File: config.mk
export PLATFORM = asap7
export DESIGN_NAME = mem_arbiter
export DESIGN_NICKNAME = d
export VERILOG_FILES = /design/src/rtl/mem_arb_pkg.sv /design/src/rtl/mem_arb_pick.sv /design/src/rtl/mem_arbiter.sv
export SDC_FILE = /design/constraint.sdc
export NUM_CORES = 1
export LEC_CHECK = 0
export ABC_AREA = 1
export ABC_CLOCK_PERIOD_IN_PS = 380
export BUFFER_PORTS_ARGS = -buffer_cell BUFx2_ASAP7_75t_R
export CAP_MARGIN = 20
export CELL_PAD_IN_SITES_DETAIL_PLACEMENT = 1
export CELL_PAD_IN_SITES_GLOBAL_PLACEMENT = 1
export CORE_MARGIN = 2
export CORE_UTILIZATION = 40
export CORNER = WC
export CTS_CLUSTER_DIAMETER = 40
export DETAILED_ROUTE_END_ITERATION = 7
export GPL_ROUTABILITY_DRIVEN = 0
export PLACE_DENSITY = 0.84
export SLEW_MARGIN = 20
export SYNTH_ARGS = -nofsm -noshare
export SYNTH_HDL_FRONTEND = slang
export SYNTH_SLANG_ARGS = --single-unit
File: constraint.sdc
# times in ps, capacitances in fF
create_clock -name clk -period 380 [get_ports clk]
set_clock_uncertainty 10 [all_clocks]
set_input_delay 38 -clock clk [delete_from_list [all_inputs] [get_ports clk]]
set_output_delay 38 -clock clk [all_outputs]
set_load 2 [all_outputs]
File: src/rtl/mem_arb_pkg.sv
// Shared encodings for the unified-memory arbiter: FSM states, grant
// identifiers and the request-mask helper used during the response cycle.
package mem_arb_pkg;

    typedef enum logic [2:0] {
        IDLE    = 3'd0,
        ISSUE_I = 3'd1,
        RESP_I  = 3'd2,
        ISSUE_D = 3'd3,
        RESP_D  = 3'd4
    } state_e;

    // The value doubles as the bit position of each port in request/mask vectors.
    typedef enum logic {
        GNT_I = 1'b0,
        GNT_D = 1'b1
    } gnt_e;

    localparam int          AW     = 32;
    localparam int          DW     = 32;
    localparam logic [1:0]  MASK_I = 2'b01;
    localparam logic [1:0]  MASK_D = 2'b10;

    // The master being acked this cycle may not win the next grant.
    function automatic logic [1:0] resp_mask(input state_e s);
        logic [1:0] m;
        m = 2'b00;
        if (s == RESP_I) begin
            m = MASK_I;
        end else if (s == RESP_D) begin
            m = MASK_D;
        end
        return m;
    endfunction

endpackage

File: src/rtl/mem_arb_pick.sv
// Two-way grant selection: masked requests, then fixed data priority or
// round-robin (last-granted loses) on a tie.
module mem_arb_pick
    import mem_arb_pkg::*;
#(
    parameter bit D_PRIORITY = 1'b1
) (
    input  logic       req_i,
    input  logic       req_d,
    input  logic [1:0] mask,
    input  gnt_e       last_gnt,
    output logic       gnt_valid,
    output gnt_e       gnt
);

    logic [1:0] req_raw;
    logic [1:0] req_m;

    assign req_raw = {req_d, req_i};

    genvar gi;
    generate
        for (gi = 0; gi < 2; gi++) begin : g_mask
            assign req_m[gi] = req_raw[gi] & ~mask[gi];
        end
    endgenerate

    always_comb begin
        gnt_valid = |req_m;
        gnt       = GNT_I;
        if (req_m == 2'b11) begin
            if (D_PRIORITY) begin
                gnt = GNT_D;
            end else begin
                gnt = (last_gnt == GNT_D) ? GNT_I : GNT_D;
            end
        end else if (req_m[1]) begin
            gnt = GNT_D;
        end
    end

endmodule

File: src/rtl/mem_arbiter.sv
// Arbitrates an instruction-fetch port and a data port onto one memory bus;
// one outstanding transfer, back-to-back grants at one transfer per two cycles.
module mem_arbiter
    import mem_arb_pkg::*;
#(
    parameter bit D_PRIORITY = 1'b1
) (
    input  logic          clk,
    input  logic          rst_n,
    input  logic [AW-1:0] i_adr_i,
    input  logic          i_stb_i,
    output logic [DW-1:0] i_dat_o,
    output logic          i_ack_o,
    input  logic [DW-1:0] d_dat_i,
    input  logic [AW-1:0] d_adr_i,
    input  logic          d_we_i,
    input  logic          d_stb_i,
    output logic [DW-1:0] d_dat_o,
    output logic          d_ack_o,
    output logic [DW-1:0] m_dat_o,
    output logic [AW-1:0] m_adr_o,
    output logic          m_we_o,
    output logic          m_stb_o,
    input  logic [DW-1:0] m_dat_i,
    input  logic          m_ack_i
);

    state_e        state_q, state_d;
    gnt_e          last_q, last_d;
    logic [AW-1:0] m_adr_q, m_adr_d;
    logic [DW-1:0] m_dat_q, m_dat_d;
    logic          m_we_q, m_we_d;
    logic          m_stb_q, m_stb_d;
    logic          i_ack_q, i_ack_d;
    logic          d_ack_q, d_ack_d;
    logic [DW-1:0] i_hold_q, i_hold_d;
    logic [DW-1:0] d_hold_q, d_hold_d;

    logic          pick_valid;
    gnt_e          pick_gnt;

    mem_arb_pick #(
        .D_PRIORITY (D_PRIORITY)
    ) u_pick (
        .req_i     (i_stb_i),
        .req_d     (d_stb_i),
        .mask      (resp_mask(state_q)),
        .last_gnt  (last_q),
        .gnt_valid (pick_valid),
        .gnt       (pick_gnt)
    );

    always_comb begin
        state_d  = state_q;
        last_d   = last_q;
        m_adr_d  = m_adr_q;
        m_dat_d  = m_dat_q;
        m_we_d   = m_we_q;
        m_stb_d  = 1'b0;
        i_ack_d  = 1'b0;
        d_ack_d  = 1'b0;
        i_hold_d = i_hold_q;
        d_hold_d = d_hold_q;

        unique case (state_q)
            ISSUE_I: begin
                if (m_ack_i) begin
                    state_d = RESP_I;
                    i_ack_d = 1'b1;
                end else begin
                    m_stb_d = 1'b1;
                end
            end
            ISSUE_D: begin
                if (m_ack_i) begin
                    state_d = RESP_D;
                    d_ack_d = 1'b1;
                end else begin
                    m_stb_d = 1'b1;
                end
            end
            default: begin
                // IDLE and both RESP states: capture read data, then arbitrate.
                if (state_q == RESP_I) begin
                    i_hold_d = m_dat_i;
                end
                if (state_q == RESP_D && !m_we_q) begin
                    d_hold_d = m_dat_i;
                end
                state_d = IDLE;
                if (pick_valid) begin
                    last_d  = pick_gnt;
                    m_stb_d = 1'b1;
                    if (pick_gnt == GNT_D) begin
                        state_d = ISSUE_D;
                        m_adr_d = d_adr_i;
                        m_dat_d = d_dat_i;
                        m_we_d  = d_we_i;
                    end else begin
                        state_d = ISSUE_I;
                        m_adr_d = i_adr_i;
                        m_dat_d = '0;
                        m_we_d  = 1'b0;
                    end
                end
            end
        endcase
    end

    always_ff @(posedge clk) begin
        if (!rst_n) begin
            state_q  <= IDLE;
            last_q   <= GNT_I;
            m_adr_q  <= '0;
            m_dat_q  <= '0;
            m_we_q   <= 1'b0;
            m_stb_q  <= 1'b0;
            i_ack_q  <= 1'b0;
            d_ack_q  <= 1'b0;
            i_hold_q <= '0;
            d_hold_q <= '0;
        end else begin
            state_q  <= state_d;
            last_q   <= last_d;
            m_adr_q  <= m_adr_d;
            m_dat_q  <= m_dat_d;
            m_we_q   <= m_we_d;
            m_stb_q  <= m_stb_d;
            i_ack_q  <= i_ack_d;
            d_ack_q  <= d_ack_d;
            i_hold_q <= i_hold_d;
            d_hold_q <= d_hold_d;
        end
    end

    assign m_adr_o = m_adr_q;
    assign m_dat_o = m_dat_q;
    assign m_we_o  = m_we_q;
    assign m_stb_o = m_stb_q;
    assign i_ack_o = i_ack_q;
    assign d_ack_o = d_ack_q;

    // Memory data is only valid in the response cycle, so pass it straight through there.
    assign i_dat_o = (state_q == RESP_I) ? m_dat_i : i_hold_q;
    assign d_dat_o = (state_q == RESP_D && !m_we_q) ? m_dat_i : d_hold_q;

endmodule

## Yosys cells after proc, flatten, opt, wreduce, memory -nomap -nowiden

Index checks and enable logic that the tools add are counted.

- Bits in registers: 135
- Bits of input ports: 134
- Output and inout port bits: 132
- Logic and storage cells: 47

- Eq/ne operators: 7
- Multiplexer cells: 18
- Bitwise operators: 5
- Reductions and logical operators: 8

Operator list:

| kind | count |
|---|---|
| 32-bit 2-to-1 mux | 4 |
| 2-bit 2-to-1 mux | 4 |
| 2-bit AND reduction | 4 |
| 1-bit 2-to-1 mux | 7 |
| 3-bit by 2-bit equality test with 1-bit output (second input constant) | 2 |
| 3-bit 2-to-1 mux | 2 |
| 3-bit case mux with 2 select lines | 1 |
| 2-bit inequality test (second input constant) | 2 |
| 2-bit OR reduction | 2 |
| 3-bit by 1-bit equality test with 1-bit output (second input constant) | 1 |
| 3-bit equality test (second input constant) | 1 |
| 1-bit NOT | 3 |
| 1-bit AND | 2 |
| 2-bit equality test (second input constant) | 1 |
| 1-bit logical AND | 1 |
| 1-bit zero test | 1 |

## Longest topological paths before layout

Gate-level depths: netlist of the first run.

- Word-level depth: 10
- Mapped depth: 8
- Gate-level depth less buffers: 6

## Modules after synthesis

Synthesis of the first run repeated with hierarchy kept, for this count alone.

- Cell total of the unflattened synthesis: 848
- Area total of the unflattened synthesis: 110.750 sq um

Modules (own cells, without submodules):

| module | times used | cells each | area an instance (sq um) | seq. area each (sq um) |
|---|---|---|---|---|
| mem_arbiter | 1 | 842 | 110.210 | 39.658 |
| mem_arb_pick | 1 | 6 | 0.539 | 0.000 |

## Worst setup path after synthesis of the first run

No wires, ideal clock.

- Path type: register to output
- Start: register state_q[0]
- End: output d_dat_o[10]
- Data arrival time: 320.7 ps
- Required time: 332.0 ps
- Slack: 11.3 ps
- Stages on the path, launching flop included: 7
- Path buffers: 1
- Path through: DFFHQNx1 AND2x2 NAND2x1 NOR2x2 BUFx4f OR2x2 NAND2x1

- Word-level cells in the longest chain between the ends: 3

RTL lines:

| what | RTL line | text |
|---|---|---|
| start: declaration | mem_arbiter.sv:28 | `state_e state_q, state_d;` |
| start signal: assignment | mem_arbiter.sv:123 | `state_q <= state_d;` |
| 3-bit equality test | mem_arbiter.sv:145 | `assign d_dat_o = (state_q == RESP_D && !m_we_q) ? m_dat_i : d_hold_q;` |
| 1-bit logical AND | mem_arbiter.sv:145 |  |
| 32-bit 2-to-1 mux | n/a |  |
| end: declaration | mem_arbiter.sv:18 | `output logic [DW-1:0] d_dat_o,` |

No other way between the ends.

## Worst setup path after layout of the first run

- Start: register state_q[1]
- End: output d_dat_o[24]

Same word-level chain as after synthesis.

==> metrics.cfg, run 1 <==
[outcome]
outcome=finished, violations left
violations=setup timing

[clock_tree]
clockBufferDepth=2
cts_tree=built
htreeDepth=4
insertion_delay_ps=124
cts_made_buffers=17
cts.sinks=135
clk_pin_slew_ps=26
root_buffer=BUFx4

[placement]
hpwl_um=2110
place_inst=1213
placement.cell_area_um2=125
port-buffer-count=265

[global_routing]
grt_util_all_layers=0.127
grt_max_degree=40
grt_pass1_vias=10200
grt_first_pass_wirelength_um=6140
grt-ovfl-total=0

[yosys]
synthCells=796
synth.avg_cell_area_um2=0.127
synth_comb_area_leader=simple AND/OR/NAND/NOR gates
syn_area_um2=101
yosysUniqueCellTypes=19
yosys.area_share.adder=0
ys_seq_area_frac=0.389
synth_seq_cells=135
synthSimpleGateAreaFrac=0.307
yosys_warnings=1
synth_compound_area_frac=0.196
synth_fp_nets=930
synth-xor-area-share=0

[detailed_routing]
drc_errors=0
detail_route.iter0.violations=129
drt-total-wl_um=4700
vias_per_cell=6.38
ant_nets=0
first_pass_iters=3
vias=10400
wl_per_cell_um=2.90

[worst_setup_path]
startpoint_type=flip-flop
critPathBufInv=3
cp_slowest_stage_delay_ps=91
crit_chain=AND2x4, NAND2x2, NOR2x2, BUFx6f, BUFx12f, NAND2x1, NAND2x1, BUFx3
critical_path_cell_count=8
critPathMostFrequentCell=NAND2x1
cp_top_family=simple AND/OR/NAND/NOR gates
cp.required_ps=332
crit_path_max_fanout=16
rr_worst_depth=11
cp.arrival_ps=476
cp_slowest_cell=DFFHQNx1
end_kind=output port
worst-setup-path-type=flip-flop to output port

[cells_and_area]
postLayoutCellArea_um2=173
stdcell_count=1623
fin_nets=1628
area_growth_syn_to_layout_pct=70.8
drive_gt1_frac=0.625
nFillCells=2050
seq_area_um2=39.4
multi_input_area_um2=55.8
diodes=0

[sta]
setup_violations=143
min_period_over_period=1.38
tightestPinTransition_ps=231
max_clock_freq_mhz=1910
slew_viol_final=0
period_needed_ps=524
hold_viol=0
rsz0062_at_grt=yes
slew_headroom=0.277
final.setup.worst_slack_ps=-144

[floorplanning]
die_area_um2=396
die_height_um=19.9
initial_core_util=0.408
die-width_um=19.9
coreArea_um2=248
io-pin-count=266
placementRows=58

[pwr]
max-vdd-ir-drop_v=0.00322
leakagePower_nw=2610
power_density_nw_per_um2=6160

[run]
maxCapViolCount=0

[hold_path]
hold_class=primary input to flip-flop
hold_depth=5

-- worst register-to-register path, stage delays in order (launching register included) --
cell      delay (ps)
DFFHQNx1          91
BUFx3             44
BUFx6f            28
BUFx6f            25
NAND2x2           14
OAI21x1           21
BUFx3             32
AOI21x1           27
BUFx3             42
BUFx6f            36
OAI21x1           27
AOI21x1           22
-- worst paths after layout --
check                       startpoint                         to  slack (ps)
max            state_q[1]$_SDFFE_PN0P_                d_dat_o[24]        -144
min                         m_dat_i[4]   d_hold_q[4]$_SDFFE_PN0N_           8
max reg2reg    state_q[1]$_SDFFE_PN0P_   m_adr_o[18]$_SDFFE_PN0P_         -67
min reg2reg  i_hold_q[24]$_SDFFE_PN0N_  i_hold_q[24]$_SDFFE_PN0N_          90
-- cells in the mapped netlist (all sizes together) --
library cell,n,area share
OAI21,67,0.077
NOR2,35,0.032
BUF,48,0.061
AND3,4,0.0035
INV,108,0.047
AND2,68,0.075
AOI21,101,0.12
OR2,32,0.028
NAND2,196,0.17
DFFHQN,135,0.39
OA21,2,0.0020
-- cell usage in the layout (no fill, tap or decap) --
cell type	Yosys	routed
BUFx2	15	557
NAND2x1	196	138
DFFHQNx1	135	135
BUFx3	6	109
INVx1	105	103
AOI21x1	101	101
OAI21x1	67	67
NAND2x2	0	58
AND2x4	28	35
BUFx12f	8	34
AND2x2	40	33
OR2x2	32	32
BUFx6f	7	24
NOR2x1	32	18
BUFx10	0	18
NOR2x2	3	17
INVx3	1	4
BUFx4f	12	4
AND3x1	4	3
BUFx24	0	3
INVx5	0	3
AND3x4	0	2
INVx2	2	2
INVx6	0	2
OA21x2	2	2
BUFx4	0	1
CKINVDCx5p33	0	1
CKINVDCx6p67	0	1
-- area by class of cell --
cell class | count | share of cell area
Clock buffer | 24 | 0.0303
Multi-Input combinational cell | 506 | 0.323
Sequential cell | 135 | 0.228
Inverter | 108 | 0.0283
Clock inverter | 8 | 0.00717
Tap cell | 116 | 0.0196
Timing Repair Buffer | 726 | 0.364
-- kinds of logic (layout without fill, tap and decap cells) --
logic type      Yosys count  after routing
flops                   135            135
compound gates          170            170
buf+inv                 156            866
simple gates            335            336
-- flip-flops by register name (all words and copies together) (netlist names) --
register	cells
m_dat_o	32
i_ack_o	1
m_we_o	1
i_hold_q	32
d_hold_q	32
m_adr_o	32
state_q	3
d_ack_o	1
m_stb_o	1
-- metal layers --
| metal | vias up | part of all wire | GRT usage | wire length [µm] |
|---|---|---|---|---|
| M1 | 3815 | - | - | - |
| M2 | 5688 | 0.31 | 0.231 | 1460 |
| M3 | 693 | 0.53 | 0.292 | 2500 |
| M4 | 155 | 0.11 | 0.0613 | 528 |
| M5 | 5 | 0.045 | 0.0308 | 212 |
| M6 | 2 | 0.00043 | 0 | 2 |
| M7 | - | 0.00021 | 0 | 1 |
-- what timing repair did --
action,in CTS,in global routing
resized for setup,233,86
pin swaps,46,59
setup buffers,51,16
hold endpoints to repair,133,36
endpoints found under the setup margin,144,182
cloned,26,2
hold buffers,264,36
-- metrics by stage --
stage | hold slack (ps) | power, mW | utilization | TNS, ps | worst slack [ps]
after floorplan | 31.9 | 0.508 | - | 0 | 11.3
after global placement | 67.0 | 0.558 | 0.506 | -307 | -11.1
after detailed placement | 66.9 | 0.560 | 0.506 | -678 | -19.3
after CTS | -15.4 | 1.04 | 0.678 | -11985 | -139
after global routing | 3.66 | 1.08 | 0.698 | -13530 | -162
final | 7.61 | 1.06 | 0.698 | -11232 | -144
-- report_power, final --
part,internal [mW],leakage (nW),switching (mW),total [mW]
clock network,0.239,123,0.153,0.392
registers,0.357,356,0.00686,0.364
logic,0.152,2130,0.153,0.307
No activity file was read; power rests on OpenSTA's default activity.
==> inputs of run 2 (changes only) <==
--- a/config.mk
+++ b/config.mk
@@ -6,18 +6,18 @@
 export NUM_CORES = 1
 export LEC_CHECK = 0
 export ABC_AREA = 1
-export ABC_CLOCK_PERIOD_IN_PS = 380
+export ABC_CLOCK_PERIOD_IN_PS = 470
 export BUFFER_PORTS_ARGS = -buffer_cell BUFx2_ASAP7_75t_R
 export CAP_MARGIN = 20
 export CELL_PAD_IN_SITES_DETAIL_PLACEMENT = 1
 export CELL_PAD_IN_SITES_GLOBAL_PLACEMENT = 1
 export CORE_MARGIN = 2
-export CORE_UTILIZATION = 40
+export CORE_UTILIZATION = 36
 export CORNER = WC
 export CTS_CLUSTER_DIAMETER = 40
 export DETAILED_ROUTE_END_ITERATION = 7
 export GPL_ROUTABILITY_DRIVEN = 0
-export PLACE_DENSITY = 0.84
+export PLACE_DENSITY = 0.8
 export SLEW_MARGIN = 20
 export SYNTH_ARGS = -nofsm -noshare
 export SYNTH_HDL_FRONTEND = slang
==> constraint.sdc (replaced) <==
# times in ps, capacitances in fF
create_clock -name clk -period 470 [get_ports clk]
set_clock_uncertainty 10 [all_clocks]
set_input_delay 47 -clock clk [delete_from_list [all_inputs] [get_ports clk]]
set_output_delay 47 -clock clk [all_outputs]
set_load 2 [all_outputs]
==> run 2 against run 1 <==
Against the previous run: the run still ends with setup timing unresolved; non-clock buffer count down 123; routed wire length is 25% lower; clock power shrank 20%; via count shrank 13%; power is 23% lower; largest power group unchanged; highest routed layer is now M5.
==> metrics.cfg, run 2 (synthesis results as in run 1) <==
[outcome]
outcome=finished, violations left
violations=setup timing

[sta]
rsz0062_at_grt=yes
slew_viol_final=0
timing.hold.ws_ps=2.81
period_needed_ps=532
slew_headroom=0.326
final.setup.worst_slack_ps=-61.9
tightestPinTransition_ps=216
hold_viol=0
max_clock_freq_mhz=1880
setup_violations=88
min_period_over_period=1.13

[worst_setup_path]
end_kind=output port
worst-setup-path-type=flip-flop to output port
cp.required_ps=413
crit_chain=AND2x4, NAND2x2, NOR2x2, BUFx10, OR2x2, NAND2x1, BUFx3
critPathBufInv=2
crit_path_max_fanout=5
startpoint_type=flip-flop
cp_slowest_cell=DFFHQNx1
cp_slowest_stage_delay_ps=92
cp_top_family=simple AND/OR/NAND/NOR gates
cp.arrival_ps=475

[clock_tree]
cts_tree=built
clockBufferDepth=2
cts.sinks=135
cts_made_buffers=17
root_buffer=BUFx4
htreeDepth=4
insertion_delay_ps=122
clk_pin_slew_ps=24

[cells_and_area]
diodes=0
final_common_cell=BUFx2
layout_common_cells=504 x BUFx2, 162 x NAND2x1, 135 x DFFHQNx1
nFillCells=2091
fin_util=0.569
postLayoutCellArea_um2=156
drive_gt1_frac=0.564
fin_nets=1505
area_growth_syn_to_layout_pct=54.5

[global_routing]
grt.m4_usage=0.0585
grt.busiest_layer=M3
grt_util_all_layers=0.0848
grt_max_degree=54
use_m2=0.161
grt-ovfl-total=0
grt_first_pass_wirelength_um=4650
grt_pass1_vias=8557
grt.m3_usage=0.169

[detailed_routing]
drt-total-wl_um=3520
vias_per_cell=5.96
first_pass_iters=4
drc_errors=0
ant_nets=0
wl_per_cell_um=2.33
vias=8970
detail_route.iter0.violations=118

[pwr]
power_uw=815
max-vdd-ir-drop_v=0.00261
power_density_nw_per_um2=5210
leakagePower_nw=2300

[floorplanning]
initial_core_util=0.368
coreArea_um2=275
die_area_um2=431
io-pin-count=266
die-width_um=20.8
die_height_um=20.8
placementRows=61

[placement]
port-buffer-count=265
hpwl_um=2020
placement.cell_area_um2=120
preCtsSetupSlack_ps=33.4

[hold_path]
hold_class=primary input to flip-flop

[run]
maxCapViolCount=0

run 2: changes by cell type in the layout (fill, tap and decap cells not counted), sizes merged:
cell / delta
BUF: -123
AND3: -1
NOR2: +1
run 2: timing repair:
action | in CTS | in global routing
cloned | 2 | 13
resized for setup | 51 | 117
pin swaps | 1 | 22
hold buffers | 239 | 15
hold endpoints to repair | 133 | 20
setup buffers | 3 | 47
endpoints found under the setup margin | 64 | 93
run 2: worst min-delay path, stage by stage:
cell,delay [ps]
BUFx2,23
INVx1,12
NOR2x1,16
OAI21x1,16
BUFx2,26
AOI21x1,12
run 2: metal layers:
| layer | vias to the layer above | wire [µm] |
|---|---|---|
| M1 | 3568 | - |
| M2 | 4751 | 1160 |
| M3 | 518 | 1750 |
| M4 | 133 | 457 |
| M5 | 0 | 154 |
| M6 | 0 | 0 |
| M7 | - | 0 |
run 2: where the power goes:
part / leakage [nW] / total (mW) / switching [mW] / internal, mW
combinational: 1830 / 0.206 / 0.105 / 0.0992
sequential: 356 / 0.294 / 0.00481 / 0.289
clock: 123 / 0.314 / 0.122 / 0.193
total: 2300 / 0.815 / 0.232 / 0.581
run 2: through the flow:
stage / TNS, ps / cells
after floorplan: 0 / 796
after global placement: 0 / 1154
after detailed placement: 0 / 1154
after CTS: -2851 / 1430
after global routing: -5139 / 1506
final: -3395 / 1506
run 2: area by class of cell:
| type | count | area (µm²) | area share |
|---|---|---|---|
| Clock inverter | 8 | 1.24 | 0.00793 |
| Tap cell | 122 | 3.56 | 0.0228 |
| Clock buffer | 24 | 5.23 | 0.0335 |
| Multi-Input combinational cell | 506 | 53.3 | 0.341 |
| Inverter | 108 | 4.86 | 0.0311 |
| Sequential cell | 135 | 39.4 | 0.252 |
| Timing Repair Buffer | 603 | 48.8 | 0.312 |
run 2: worst paths after layout:
kind                                 start                       end  slack (ps)  depth (start not counted)
hold reg to reg   d_hold_q[2]$_SDFFE_PN0N_  d_hold_q[2]$_SDFFE_PN0N_          85                          2
setup / recovery   state_q[1]$_SDFFE_PN0P_                d_dat_o[4]         -62                          7
hold / removal                 d_adr_i[28]  m_adr_o[28]$_SDFFE_PN0P_           3                          6
setup reg to reg   state_q[1]$_SDFFE_PN0P_  m_adr_o[19]$_SDFFE_PN0P_         -23                         11
==> inputs of run 3 (changes only) <==
--- a/config.mk
+++ b/config.mk
@@ -5,19 +5,18 @@
 export SDC_FILE = /design/constraint.sdc
 export NUM_CORES = 1
 export LEC_CHECK = 0
-export ABC_AREA = 1
 export ABC_CLOCK_PERIOD_IN_PS = 470
 export BUFFER_PORTS_ARGS = -buffer_cell BUFx2_ASAP7_75t_R
 export CAP_MARGIN = 20
 export CELL_PAD_IN_SITES_DETAIL_PLACEMENT = 1
 export CELL_PAD_IN_SITES_GLOBAL_PLACEMENT = 1
 export CORE_MARGIN = 2
-export CORE_UTILIZATION = 36
+export CORE_UTILIZATION = 35
 export CORNER = WC
 export CTS_CLUSTER_DIAMETER = 40
 export DETAILED_ROUTE_END_ITERATION = 7
 export GPL_ROUTABILITY_DRIVEN = 0
-export PLACE_DENSITY = 0.8
+export PLACE_DENSITY = 0.79
 export SLEW_MARGIN = 20
 export SYNTH_ARGS = -nofsm -noshare
 export SYNTH_HDL_FRONTEND = slang
==> run 3 against run 2 <==
Against the previous run: the flow still finishes with violations (setup timing); sequential share of layout area is 2.7 points higher; combinational power is 3% lower; critical path depth stayed put; final area is 9.8% lower; register-to-register slack better by 38 ps; routed wire length is 7.5% lower; utilization is 6.9 points lower; critical path type unchanged; critical endpoint is now d_dat_o[15]; largest power group unchanged.
==> metrics.cfg, run 3 <==
[outcome]
outcome=finished, violations left
violations=setup timing

[yosys]
synthCells=813
synth_seq_cells=135
synth.top_cells.by_count=135 x DFFHQNx1, 101 x BUFx2, 98 x OA21x2
synth_fp_nets=947
synthSimpleGateAreaFrac=0.153
yosys.area.top_type=DFFHQNx1
async_flop_share=0
yosysMostFrequentCell=DFFHQNx1
synthTopCellsByArea=DFFHQNx1 39%, OA211x2 11%, OA21x2 10%
synth_top_flop_cell=DFFHQNx1
yosys_warnings=1
yosysUniqueCellTypes=22
yosys.area.top_type_share=0.393
synth_comb_area_leader=compound AO/OA/AOI/OAI gates
yosys.area_share.adder=0
ys_seq_area_frac=0.393
synth.avg_cell_area_um2=0.123
synth_compound_area_frac=0.313
synth-xor-area-share=0.00160
syn_area_um2=100

[sta]
slew_viol_final=0
min_period_over_period=1.12
final.setup.worst_slack_ps=-54.4
timing.hold.ws_ps=5.21
setup_violations=64
slew_headroom=0.462
max_clock_freq_mhz=1910
timing.setup.tns_ps=-3027
hold_viol=0
tightestPinTransition_ps=172
period_needed_ps=524
rsz0062_at_grt=yes

[floorplanning]
coreArea_um2=282
initial_core_util=0.355
die_area_um2=437
placementRows=62
io-pin-count=266
die_height_um=20.9
die-width_um=20.9

[detailed_routing]
first_pass_iters=3
drt-total-wl_um=3250
drc_errors=0
wl_per_cell_um=2.48
vias=8778
ant_nets=0
m4WireLength_um=471
wl_m3_um=1450
wl_m2_um=1180
detail_route.iter0.violations=170
vias_per_cell=6.69

[pwr]
power_density_nw_per_um2=5900
leakagePower_nw=2150
max-vdd-ir-drop_v=0.00278

[cells_and_area]
area_growth_syn_to_layout_pct=40.9
final_common_cell=BUFx2
drive_gt1_frac=0.659
nFillCells=1930
layout_common_cells=391 x BUFx2, 134 x DFFHQNx1, 99 x OA21x2
diodes=0
fin_nets=1309

[placement]
hpwl_um=2080
port-buffer-count=265

[clock_tree]
cts_made_buffers=17
cts_tree=built
htreeDepth=4
root_buffer=BUFx4
clk_pin_slew_ps=25
insertion_delay_ps=122
cts.sinks=135
clockBufferDepth=2

[worst_setup_path]
critPathMostFrequentCell=BUFx12f
cp_slowest_cell=DFFHQNx1
end_kind=output port
cp.required_ps=413
cp_slowest_stage_delay_ps=98
cp_top_family=simple AND/OR/NAND/NOR gates
cp.arrival_ps=467
worst-setup-path-type=flip-flop to output port
startpoint_type=flip-flop
crit_path_max_fanout=10
critPathBufInv=3
regToRegSetupSlack_ps=15
crit_chain=NAND2x2, OR3x2, BUFx12f, BUFx12f, NAND2x1, OA21x2, BUFx3

[global_routing]
grt_util_all_layers=0.0854
grt_max_degree=57
grt-ovfl-total=0
grt_pass1_vias=8475
grt_first_pass_wirelength_um=4770

[run]
maxCapViolCount=0

[hold_path]
hold_class=primary input to flip-flop

## run 3: cell count changes in the layout (fill, tap and decap cells not counted), moves of 16 or more
cell | previous run | this run
INVx1 | 104 | 73
OA211x2 | 0 | 96
OA21x2 | 2 | 99
BUFx2 | 504 | 391
AO21x1 | 0 | 65
OAI21x1 | 67 | 1
NAND2x1 | 162 | 28
AND2x2 | 39 | 19
AOI21x1 | 101 | 35
BUFx3 | 72 | 38
AND3x1 | 3 | 34
BUFx6f | 12 | 28
NAND2x2 | 34 | 7
## run 3: repair_timing
action	4_1_cts	5_1_grt
resized for setup	99	35
endpoints found under the setup margin	64	97
hold endpoints to repair	134	0
cloned	5	3
hold buffers	164	0
setup buffers	10	3
pin swaps	3	2
## run 3: worst register-to-register path, stage delays in order, from the launching register on
cell and delay, ps:
DFFHQNx2 103, BUFx2 50, OR2x2 39, OA22x2 57
BUFx5 72, AO21x1 60, OA211x2 53
## run 3: worst paths after layout
check | start | end | cells after the start
worst max register to register | state_q[2]$_SDFFE_PN0P_ | m_adr_o[21]$_SDFFE_PN0P_ | 6
worst min-delay path | i_stb_i | m_we_o$_SDFFE_PN0P_ | 4
worst max-delay path | state_q[1]$_SDFFE_PN0P_ | d_dat_o[15] | 7
worst min register to register | m_dat_o[6]$_SDFFE_PN0P_ | m_dat_o[6]$_SDFFE_PN0P_ | 2
## run 3: final cells by class
type,count,area (µm²),area share
Multi-Input combinational cell,473,48.3,0.342
Timing Repair Buffer,475,39.5,0.280
Clock buffer,23,5.44,0.0386
Clock inverter,9,1.65,0.0117
Tap cell,124,3.62,0.0256
Inverter,73,3.19,0.0226
Sequential cell,135,39.4,0.279
## run 3: stage by stage
stage	utilization	total power [mW]	setup slack (ps)	instances	instance area (µm²)
finish	0.500	0.833	-54.4	1312	141
global route	0.500	0.855	-73.0	1312	141
CTS	0.493	0.832	-58.9	1306	139
detailed placement	0.408	0.475	19.1	1095	115
global placement	0.408	0.474	20.8	1095	115
floorplan	-	0.436	49.3	813	100
## run 3: cell families after synthesis
| group | count (synthesis) |
|---|---|
| buffers and inverters | 206 |
| DFF | 135 |
| and+or+nand+nor | 174 |
| AOI/OAI and AO/OA | 297 |
| xor gates and xnor gates | 1 |
## run 3: power by group
| group | internal (mW) | switching (mW) |
|---|---|---|
| logic | 0.107 | 0.0908 |
| registers | 0.294 | 0.00779 |
| clock network | 0.205 | 0.126 |
## run 3: per-layer routing
metal	track usage	part of all wire	up-vias
M2	0.179	0.36	4688
M3	0.160	0.45	547
M4	0.0565	0.14	136
M6	0	0	0
M5	0.0246	0.045	0
M1	-	-	3407
M7	0	0	-
